<file path="src/rtl/am_demod_pkg.sv">
// Shared types, default parameters and helpers for the AM envelope demodulator.
package am_demod_pkg;

  typedef enum logic {
    ACQ = 1'b0,
    RUN = 1'b1
  } state_t;

  localparam int unsigned DEF_DW       = 16;
  localparam int unsigned DEF_LOG2_DEC = 4;
  localparam int unsigned DEF_ALPHA_SH = 4;
  localparam int unsigned DEF_THRESH   = 64;
  localparam int unsigned DEF_LOSS_N   = 8;

  // Signed a - b, clamped to the range of a w-bit two's complement value.
  function automatic logic signed [31:0] sat_sub(input logic signed [31:0] a,
                                                 input logic signed [31:0] b,
                                                 input int unsigned        w);
    logic signed [32:0] d;
    logic signed [32:0] hi;
    logic signed [32:0] lo;
    d  = 33'(a) - 33'(b);
    hi = (33'sd1 <<< (w - 1)) - 33'sd1;
    lo = -(33'sd1 <<< (w - 1));
    if (d > hi) begin
      return 32'(hi);
    end else if (d < lo) begin
      return 32'(lo);
    end
    return 32'(d);
  endfunction

endpackage

</file>
<file path="src/rtl/am_envelope_accum.sv">
// Full-wave rectifier and boxcar accumulator producing one envelope value per block.
module am_envelope_accum
  import am_demod_pkg::*;
#(
  parameter int unsigned DW       = DEF_DW,
  parameter int unsigned LOG2_DEC = DEF_LOG2_DEC
) (
  input  logic          clk,
  input  logic          reset,
  input  logic          in_valid,
  input  logic [DW-1:0] in_data,
  output logic [DW-2:0] env,
  output logic          env_valid
);

  localparam int unsigned MW = DW - 1;
  localparam int unsigned AW = MW + LOG2_DEC;
  localparam logic [LOG2_DEC-1:0] CNT_LAST = '1;

  logic [MW-1:0]       mag;
  logic [DW-1:0]       neg;
  logic [AW-1:0]       acc;
  logic [LOG2_DEC-1:0] cnt;
  logic                block_done;

  // Absolute value; the most negative code saturates to the largest magnitude.
  always_comb begin
    neg = -in_data;
    mag = in_data[MW-1:0];
    if (in_data[DW-1]) begin
      if (in_data[MW-1:0] == '0) begin
        mag = '1;
      end else begin
        mag = neg[MW-1:0];
      end
    end
  end

  // Sum magnitudes over a block; the finished sum is scaled into env one cycle later.
  always_ff @(posedge clk) begin
    if (reset) begin
      acc        <= '0;
      cnt        <= '0;
      block_done <= 1'b0;
      env        <= '0;
      env_valid  <= 1'b0;
    end else begin
      env_valid  <= block_done;
      block_done <= 1'b0;
      if (block_done) begin
        env <= MW'(acc >> LOG2_DEC);
      end
      if (in_valid) begin
        if (block_done) begin
          acc <= AW'(mag);
        end else begin
          acc <= acc + AW'(mag);
        end
        cnt <= cnt + 1'b1;
        if (cnt == CNT_LAST) begin
          block_done <= 1'b1;
        end
      end else if (block_done) begin
        acc <= '0;
      end
    end
  end

endmodule

</file>
<file path="src/rtl/am_demod.sv">
// AM envelope demodulator: envelope, DC removal, carrier detect and one-entry output buffer.
module am_demod
  import am_demod_pkg::*;
#(
  parameter int unsigned DW       = DEF_DW,
  parameter int unsigned LOG2_DEC = DEF_LOG2_DEC,
  parameter int unsigned ALPHA_SH = DEF_ALPHA_SH,
  parameter int unsigned THRESH   = DEF_THRESH,
  parameter int unsigned LOSS_N   = DEF_LOSS_N
) (
  input  logic          clk,
  input  logic          reset,
  input  logic          in_valid,
  input  logic [DW-1:0] in_data,
  output logic          out_valid,
  input  logic          out_ready,
  output logic [DW-1:0] out_data,
  output logic          carrier_ok,
  output logic          overflow
);

  localparam int unsigned MW  = DW - 1;
  localparam int unsigned DCW = MW + ALPHA_SH;
  localparam int unsigned LCW = $clog2(LOSS_N + 1);
  localparam logic [MW-1:0]       THR       = MW'(THRESH);
  localparam logic [LCW-1:0]      LOSS_LAST = LCW'(LOSS_N - 1);
  localparam logic [ALPHA_SH-1:0] BLK_LAST  = '1;

  logic [MW-1:0]       env;
  logic                env_valid;
  state_t              state;
  logic [DCW-1:0]      dc;
  logic [MW-1:0]       dc_int;
  logic [DCW-1:0]      dc_trk;
  logic [DW-1:0]       msg;
  logic                env_hit;
  logic                emit;
  logic [ALPHA_SH-1:0] blk_cnt;
  logic [LCW-1:0]      loss_cnt;
  logic                seed_pend;

  am_envelope_accum #(
    .DW       (DW),
    .LOG2_DEC (LOG2_DEC)
  ) u_accum (
    .clk       (clk),
    .reset     (reset),
    .in_valid  (in_valid),
    .in_data   (in_data),
    .env       (env),
    .env_valid (env_valid)
  );

  // Tracker arithmetic and the decision whether this block yields an output.
  always_comb begin
    dc_int  = MW'(dc >> ALPHA_SH);
    dc_trk  = dc + DCW'(env) - DCW'(dc_int);
    msg     = DW'(sat_sub(32'($signed({1'b0, env})), 32'($signed({1'b0, dc_int})), DW));
    env_hit = (env >= THR);
    emit    = env_valid && (state == RUN) && !(!env_hit && (loss_cnt == LOSS_LAST));
  end

  // Acquisition/run state machine with the DC tracker, advanced once per block.
  always_ff @(posedge clk) begin
    if (reset) begin
      state      <= ACQ;
      carrier_ok <= 1'b0;
      dc         <= '0;
      blk_cnt    <= '0;
      loss_cnt   <= '0;
      seed_pend  <= 1'b1;
    end else if (env_valid) begin
      case (state)
        ACQ: begin
          dc        <= seed_pend ? (DCW'(env) << ALPHA_SH) : dc_trk;
          seed_pend <= 1'b0;
          if (blk_cnt == BLK_LAST) begin
            blk_cnt <= '0;
            if (env_hit) begin
              state      <= RUN;
              carrier_ok <= 1'b1;
              loss_cnt   <= '0;
            end
          end else begin
            blk_cnt <= blk_cnt + 1'b1;
          end
        end
        RUN: begin
          dc <= dc_trk;
          if (env_hit) begin
            loss_cnt <= '0;
          end else if (loss_cnt == LOSS_LAST) begin
            state      <= ACQ;
            carrier_ok <= 1'b0;
            seed_pend  <= 1'b1;
            blk_cnt    <= '0;
            loss_cnt   <= '0;
          end else begin
            loss_cnt <= loss_cnt + 1'b1;
          end
        end
        default: begin
          state      <= ACQ;
          carrier_ok <= 1'b0;
        end
      endcase
    end
  end

  // One-entry output buffer; a result arriving while it is stuck full is dropped.
  always_ff @(posedge clk) begin
    if (reset) begin
      out_valid <= 1'b0;
      out_data  <= '0;
      overflow  <= 1'b0;
    end else if (emit) begin
      if (!out_valid || out_ready) begin
        out_valid <= 1'b1;
        out_data  <= msg;
      end else begin
        overflow <= 1'b1;
      end
    end else if (out_valid && out_ready) begin
      out_valid <= 1'b0;
    end
  end

endmodule

</file>
<file path="config.mk">
export PLATFORM = ihp-sg13g2
export DESIGN_NAME = am_demod
export DESIGN_NICKNAME = d
export VERILOG_FILES = /design/src/rtl/am_demod_pkg.sv /design/src/rtl/am_envelope_accum.sv /design/src/rtl/am_demod.sv
export SDC_FILE = /design/constraint.sdc
export NUM_CORES = 1
export LEC_CHECK = 0
export BUFFER_PORTS_ARGS = -buffer_cell sg13g2_buf_2
export CAP_MARGIN = 20
export CORE_MARGIN = 20
export CORE_UTILIZATION = 64
export CTS_BUF_LIST = sg13g2_buf_16
export DETAILED_ROUTE_END_ITERATION = 10
export PLACE_DENSITY = 0.83
export SLEW_MARGIN = 10
export SYNTH_ARGS = -nofsm -noshare
export SYNTH_HDL_FRONTEND = slang
export SYNTH_SLANG_ARGS = --single-unit
</file>
<file path="constraint.sdc">
create_clock -name clk -period 2.8 [get_ports clk]
set_input_delay 0.14 -clock clk [delete_from_list [all_inputs] [get_ports clk]]
set_output_delay 0.14 -clock clk [all_outputs]
set_load 0.01 [all_outputs]
</file>
==> results of run 1 <==
-- state kept, by name, summed over array words and instances, names as in the netlist --
signal              flops
loss_cnt                4
seed_pend               1
state                   1
u_accum.block_done      1
out_data               16
blk_cnt                 4
u_accum.cnt             4
overflow                1
carrier_ok              1
u_accum.acc            19
dc                     19
u_accum.env_valid       1
out_valid               1
u_accum.env            15
-- logic make-up (layout without fill, tap and decap cells) --
family | after synthesis | after routing | synth area share (%)
DFF | 88 | 88 | 29.4
muxes | 16 | 16 | 2.26
xor gates and xnor gates | 76 | 76 | 7.53
other | 1 | 88 | 0.0496
buffers and inverters | 161 | 197 | 9.75
AOI/OAI and AO/OA | 318 | 318 | 21.7
and+or+nand+nor | 504 | 504 | 29.2
-- area by class of cell --
class	count	area share, %
Multi-Input combinational cell	914	56.0
Tie cell	88	4.02
Timing Repair Buffer	119	5.88
Clock buffer	17	4.85
Inverter	53	1.83
Clock inverter	8	0.274
Sequential cell	88	27.1
-- power by group through the flow --
stage | Sequential (mW) | Clock [mW] | Combinational [mW]
final | 1.77 | 1.30 | 0.264
after global routing | 1.78 | 1.38 | 0.297
after CTS | 1.77 | 1.32 | 0.260
after detailed placement | 1.79 | 0 | 0.258
after global placement | 1.79 | 0 | 0.252
after floorplan | 1.77 | 0 | 0.230
-- per-layer routing --
layer,up-vias,global-route usage (%),wire (um)
Metal2,3492,25.0,13400
Metal1,4178,-,-
Metal4,6,0.333,1700
Metal3,292,15.5,11600
Metal5,-,0,72
-- cells in the final DEF (no fill, tap or decap), types with 2 or more instances in the layout --
cell      Yosys  final
dfrbpq_1     88     88
xnor2_1      55     55
nor2_1      147    147
xor2_1       21     21
tiehi         1     88
nor2b_1      21     21
nand2_1     118    118
mux2_1       14     14
nand3_1      38     38
buf_16        3     17
nand3b_1      5      5
and2_1       30     30
nand2b_1     44     44
nor3_1       37     37
a21o_1       23     23
and3_1        5      5
nor4_1       11     11
inv_1        52     60
a22oi_1      38     38
or2_2         4      4
buf_2        15     39
o21ai_1     107    107
nand4_1       6      6
or2_1        15     15
a221oi_1     26     26
or3_1         7      7
buf_1        72     80
or4_1         8      8
a21oi_1     123    123
mux4_1        2      2
nor2b_2       3      3
-- cell usage after synthesis (all sizes together) (21+ instances only) --
cell type  count
a21o          23
a21oi        124
a221oi        26
a22oi         38
and2          30
buf          108
dfrbpq        88
inv           53
nand2        118
nand2b        45
nand3         38
nor2         148
nor2b         24
nor3          38
o21ai        107
xnor2         55
xor2          21
-- per-stage QoR --
| stage | area (um^2) | utilization, % |
|---|---|---|
| 2_1_floorplan | 15300 | - |
| 3_3_place_gp | 15100 | 67.8 |
| 3_5_place_dp | 15100 | 67.8 |
| 4_1_cts | 15900 | 71.5 |
| 5_1_grt | 15900 | 71.5 |
| 6_report | 15900 | 71.5 |
-- how the worst max path moves through the flow --
stage | endpoint | slack [ns] | depth (start not counted)
floorplan | dc[15] | 0.55 | 16
global placement | dc[15] | 0.40 | 14
detailed placement | dc[15] | 0.32 | 14
CTS | out_data[14] | 0.24 | 14
global route | out_data[14] | 0.07 | 14
finish | out_data[14] | 0.18 | 14
==> summary.txt, run 1 <==
Outcome
  – Violated checks: fanout limit
  – Status: finished, violations left

Timing
  – Relative slew slack: 84.3%
  – Worst setup margin: 0.184 ns
  – Unrepaired setup endpoints after global routing: no
  – Final setup viols: 0
  – Fmax: 0.382 GHz
  – Worst hold slack: 0.121 ns
  – Final clock skew: 0.0294 ns
  – Setup TNS: 0 ns
  – Pins Over Slew Limit: 0
  – Endpoints failing hold: 0
  – Period utilization: 93.4%
  – Max-fanout violation count: 1
  – Minimum clock period after layout: 2.62 ns
  – Worst Tran Pin Value: 0.392 ns

Clock tree
  – Post_cts resized: 0
  – Root Driver: buf_16
  – Clock Tree Buf Depth: 2
  – Clock Pin Slew Worst Setup and Hold Paths: 0.03 ns
  – Cts hold-fix bufs: 0
  – Post-CTS setup buffer count: 0
  – CTS tree: done
  – H-tree Lvls: 4
  – CTS Buf Count: 17
  – Clock sink count: 88
  – Latest clock arrival within the worst-skew pair: 0.23 ns

Route
  – Vias: 7968
  – DR iter-0 viols: 546
  – # DRC: 0
  – Via density: 6.19
  – Total wire length: 26.8 mm
  – Routed length per instance: 20.8 um
  – DR pass1 iterations: 5
  – ANT nets after route: 0

Critical path
  – Critical Path Sink Type: register
  – Crit path max-delay family: simple AND/OR/NAND/NOR gates
  – Crit path DAT: 2.73 ns
  – Critical path fanouts, max: 8
  – Worst path bufs/invs: 1
  – Max incr delay on CP: 0.34 ns
  – Critical path's slowest cell: a221oi_1
  – FF-to-FF End: out_data[14]
  – Worst reg2reg setup slack: 0.18 ns
  – Most common cell on crit path: a221oi_1
  – Crit Path Category: register to register
  – Crit path cell chain: buf_1, nor2b_1, a21oi_1, a221oi_1, nor3_1, or4_1, a221oi_1, or2_1, nand4_1, a221oi_1, nor2_1, xor2_1, o21ai_1, nor2_1
  – Reg-to-Reg Start: dc[4]
  – Reg2Reg Depth: 14
  – Startpoint types: register
  – CP startpoint: dc[4]
  – WP data required: 2.91 ns

Synth
  – Synth cell types: 40
  – Largest cells by area after synthesis: dfrbpq_1 29%, a21oi_1 7.6%, nor2_1 7.3%
  – Leading area contributor after synthesis: dfrbpq_1
  – Top_reg_cell synth: dfrbpq_1
  – Ys Warns: 1
  – Cell Area, Synth: 0.0146 mm^2
  – Synth top area share: 29.4%
  – Yosys reg bits: 88
  – Sequential area share after synthesis: 29.4%
  – Syn_area_per_cell: 12.6 um^2
  – Mapped Cells: 1164

Global routing
  – Antenna violations before repair: 0
  – Vias in the first global route: 7592
  – Largest net degree at the start of global routing: 17
  – All-Layer GR Usage: 9.92%
  – GRT overflow: 0
  – Global-route wire length before repair: 43.9 mm

Placement
  – Detailed placement HPWL: 20.9 mm
  – GPL Wtd Cong: 0.516
  – Placed instance count: 1262
  – Port buffer count: 38
  – Place WS: 0.322 ns

Worst hold path
  – Worst Hold Depth: 2
  – Hold Path End: dc[18]
  – Min-delay src: reset
  – Hold crit path type: primary input to register

Power and ir drop
  – Sequential share of power: 53.1%
  – Total power: 3.34 mW
  – Switch share: 18.0%
  – Leakage: 470 nW
  – PD cells: 210 mW/mm^2
  – Clock network power share: 39.0%
  – Comb pwr share: 7.9%
  – VDD IR-drop max: 13.3 mV
  – Pint: 2.74 mW
  – Psw: 0.602 mW

Floorplanning
  – Initial Utilization: 65.9%
  – # rows: 39
  – Chip width: 191 um
  – Core area: 0.0222 mm^2
  – Die area: 0.0366 mm^2
  – I/O pins: 39
  – # Taps: 0
  – Die Y: 191 um

Final layout
  – Synth-to-layout area growth: 8.49%
  – Fin cells: 1287
  – Share of cells above drive strength 1: 5.36%
  – Nets: 1301
  – Multi-input gate area: 0.00890 mm^2
  – Ant diodes: 0
  – Fill cell count: 1129
  – FF/Latch Area: 0.00431 mm^2

Run
  – Max-cap violations: 0
No activity file was read; power rests on OpenSTA's default activity.
==> inputs of run 2 (changes only) <==
--- a/config.mk
+++ b/config.mk
@@ -7,6 +7,7 @@
 export LEC_CHECK = 0
 export BUFFER_PORTS_ARGS = -buffer_cell sg13g2_buf_2
 export CAP_MARGIN = 20
+export CORE_ASPECT_RATIO = 1.1
 export CORE_MARGIN = 20
 export CORE_UTILIZATION = 64
 export CTS_BUF_LIST = sg13g2_buf_16
==> run 2 against run 1 <==
Against the previous run:
- the flow still finishes with violations (fanout limit)
- cell count is 0.31% lower
- die area about the same
- critical path depth unchanged
- combinational power is essentially flat
- count of clock-buffer cells in the layout did not move
- worst hold slack worse by 0.026 ns
- core utilization shrank 0.45 points
- sequential power barely moved
- clock skew down 0.019 ns
==> summary.txt, run 2 (same netlist as run 1, synthesis figures left out) <==
Worst hold path
  – Min-delay src: reset
  – Hold crit path type: primary input to register
  – Hold Path End: u_accum.env[9]
  – Worst Hold Depth: 2

Outcome
  – Status: finished, violations left
  – Violated checks: fanout limit

Critical path
  – Worst reg2reg setup slack: 0.24 ns
  – Crit Path Category: register to register
  – Startpoint types: register
  – Crit path DAT: 2.67 ns
  – WP data required: 2.90 ns
  – Reg2Reg Depth: 14
  – Critical path fanouts, max: 8
  – Critical Path Sink Type: register
  – FF-to-FF End: dc[15]
  – Reg-to-Reg Start: dc[4]

Floorplanning
  – I/O pins: 39
  – Die Y: 199 um
  – Chip width: 184 um
  – # rows: 41
  – Die area: 0.0366 mm^2
  – Initial Utilization: 65.6%
  – Core area: 0.0223 mm^2
  – # Taps: 0

Global routing
  – Largest net degree at the start of global routing: 17
  – Antenna violations before repair: 0
  – Vias in the first global route: 7420
  – GRT overflow: 0
  – Global-route wire length before repair: 42.8 mm
  – All-Layer GR Usage: 9.60%

Timing
  – Worst hold slack: 0.0950 ns
  – Unrepaired setup endpoints after global routing: no
  – Minimum clock period after layout: 2.56 ns
  – Endpoints failing hold: 0
  – Worst Tran Pin Value: 0.404 ns
  – Worst setup margin: 0.235 ns
  – Relative slew slack: 83.9%
  – Final clock skew: 0.0101 ns
  – Max-fanout violation count: 1
  – Setup TNS: 0 ns
  – Fmax: 0.390 GHz
  – Period utilization: 91.6%
  – Pins Over Slew Limit: 0
  – Final setup viols: 0

Final layout
  – Share of cells above drive strength 1: 5.30%
  – Synth-to-layout area growth: 8.28%
  – Commonest non-fill, non-tap cell in the layout: nor2_1
  – Nets: 1297
  – Ant diodes: 0
  – Fill cell count: 1136
  – Most frequent cells in the layout: 147 x nor2_1, 123 x a21oi_1, 118 x nand2_1
  – Biggest regs: dc: 19 flops, u_accum.acc: 19 flops, out_data: 16 flops

Run
  – Max-cap violations: 0

Route
  – # DRC: 0
  – Total wire length: 26.0 mm
  – Vias: 7834
  – ANT nets after route: 0
  – DR iter-0 viols: 431
  – DR pass1 iterations: 5
  – Via density: 6.11
  – Routed length per instance: 20.3 um

Placement
  – Place WS: 0.308 ns
  – Detailed placement HPWL: 20.3 mm
  – Port buffer count: 38
  – GPL Wtd Cong: 0.501

Clock tree
  – Post-CTS setup buffer count: 0
  – Clock sink count: 88
  – Cts hold-fix bufs: 0
  – Root Driver: buf_16
  – Post_cts resized: 0
  – CTS tree: done
  – Clock Tree Buf Depth: 2
  – Clock Pin Slew Worst Setup and Hold Paths: 0.03 ns
  – H-tree Lvls: 4
  – Latest clock arrival within the worst-skew pair: 0.22 ns
  – CTS Buf Count: 17

Power and ir drop
  – PD cells: 210 mW/mm^2
  – Pint: 2.74 mW
  – Leakage: 480 nW
  – VDD IR-drop max: 6.54 mV
  – Clock network power share: 38.9%
  – Psw: 0.594 mW
  – Comb pwr share: 7.9%
  – Sequential share of power: 53.2%
  – Switch share: 17.8%
[run 2: cell count changes in the layout (fill, tap and decap cells not counted)]
cell and change:
buf_1 -3, buf_2 -1
[run 2: worst max-delay path by stage]
stage,startpoint,end,slack (ns)
2_1_floorplan,dc[7],dc[15],0.55
3_3_place_gp,in_data[4],u_accum.acc[10],0.37
3_5_place_dp,dc[4],dc[15],0.31
4_1_cts,dc[4],dc[15],0.30
5_1_grt,dc[4],dc[11],0.05
6_report,dc[4],dc[15],0.24
[run 2: area by class of cell]
cell class / count / area (um^2) / area share [%]
Inverter: 53 / 290 / 1.83
Clock inverter: 8 / 43.5 / 0.275
Tie cell: 88 / 639 / 4.03
Sequential cell: 88 / 4310 / 27.2
Clock buffer: 17 / 771 / 4.86
Multi-Input combinational cell: 914 / 8900 / 56.1
Timing Repair Buffer: 115 / 904 / 5.70
[run 2: worst max-delay path: stages, from the launching register on]
cell	delay, ns
dfrbpq_1	0.20
buf_1	0.16
nor2b_1	0.22
and3_1	0.19
or2_1	0.08
a21o_1	0.11
a221oi_1	0.09
nand3b_1	0.23
a221oi_1	0.26
or3_1	0.18
a21oi_1	0.10
a221oi_1	0.22
nand3_1	0.14
mux2_1	0.14
or2_1	0.10
[run 2: metal layers]
layer	vias to the layer above	global-route usage [%]	wire, um
Metal1	4168	-	-
Metal4	0	0.223	1310
Metal2	3430	24.5	13600
Metal5	-	0	0
Metal3	236	14.8	11100
[run 2: power by group through the flow]
stage	Combinational [mW]	Sequential, mW	Clock, mW
global route	0.296	1.78	1.36
finish	0.263	1.77	1.30
floorplan	0.230	1.77	0
detailed placement	0.257	1.79	0
CTS	0.259	1.77	1.32
global placement	0.251	1.79	0
[run 2: stage by stage]
stage | cells | area [um^2] | utilization (%) | power, mW
final | 1283 | 15900 | 71.0 | 3.33
after global routing | 1283 | 15900 | 71.0 | 3.43
after CTS | 1283 | 15900 | 71.0 | 3.35
after detailed placement | 1258 | 15000 | 67.4 | 2.04
after global placement | 1258 | 15000 | 67.4 | 2.04
after floorplan | 1251 | 15300 | - | 2.00
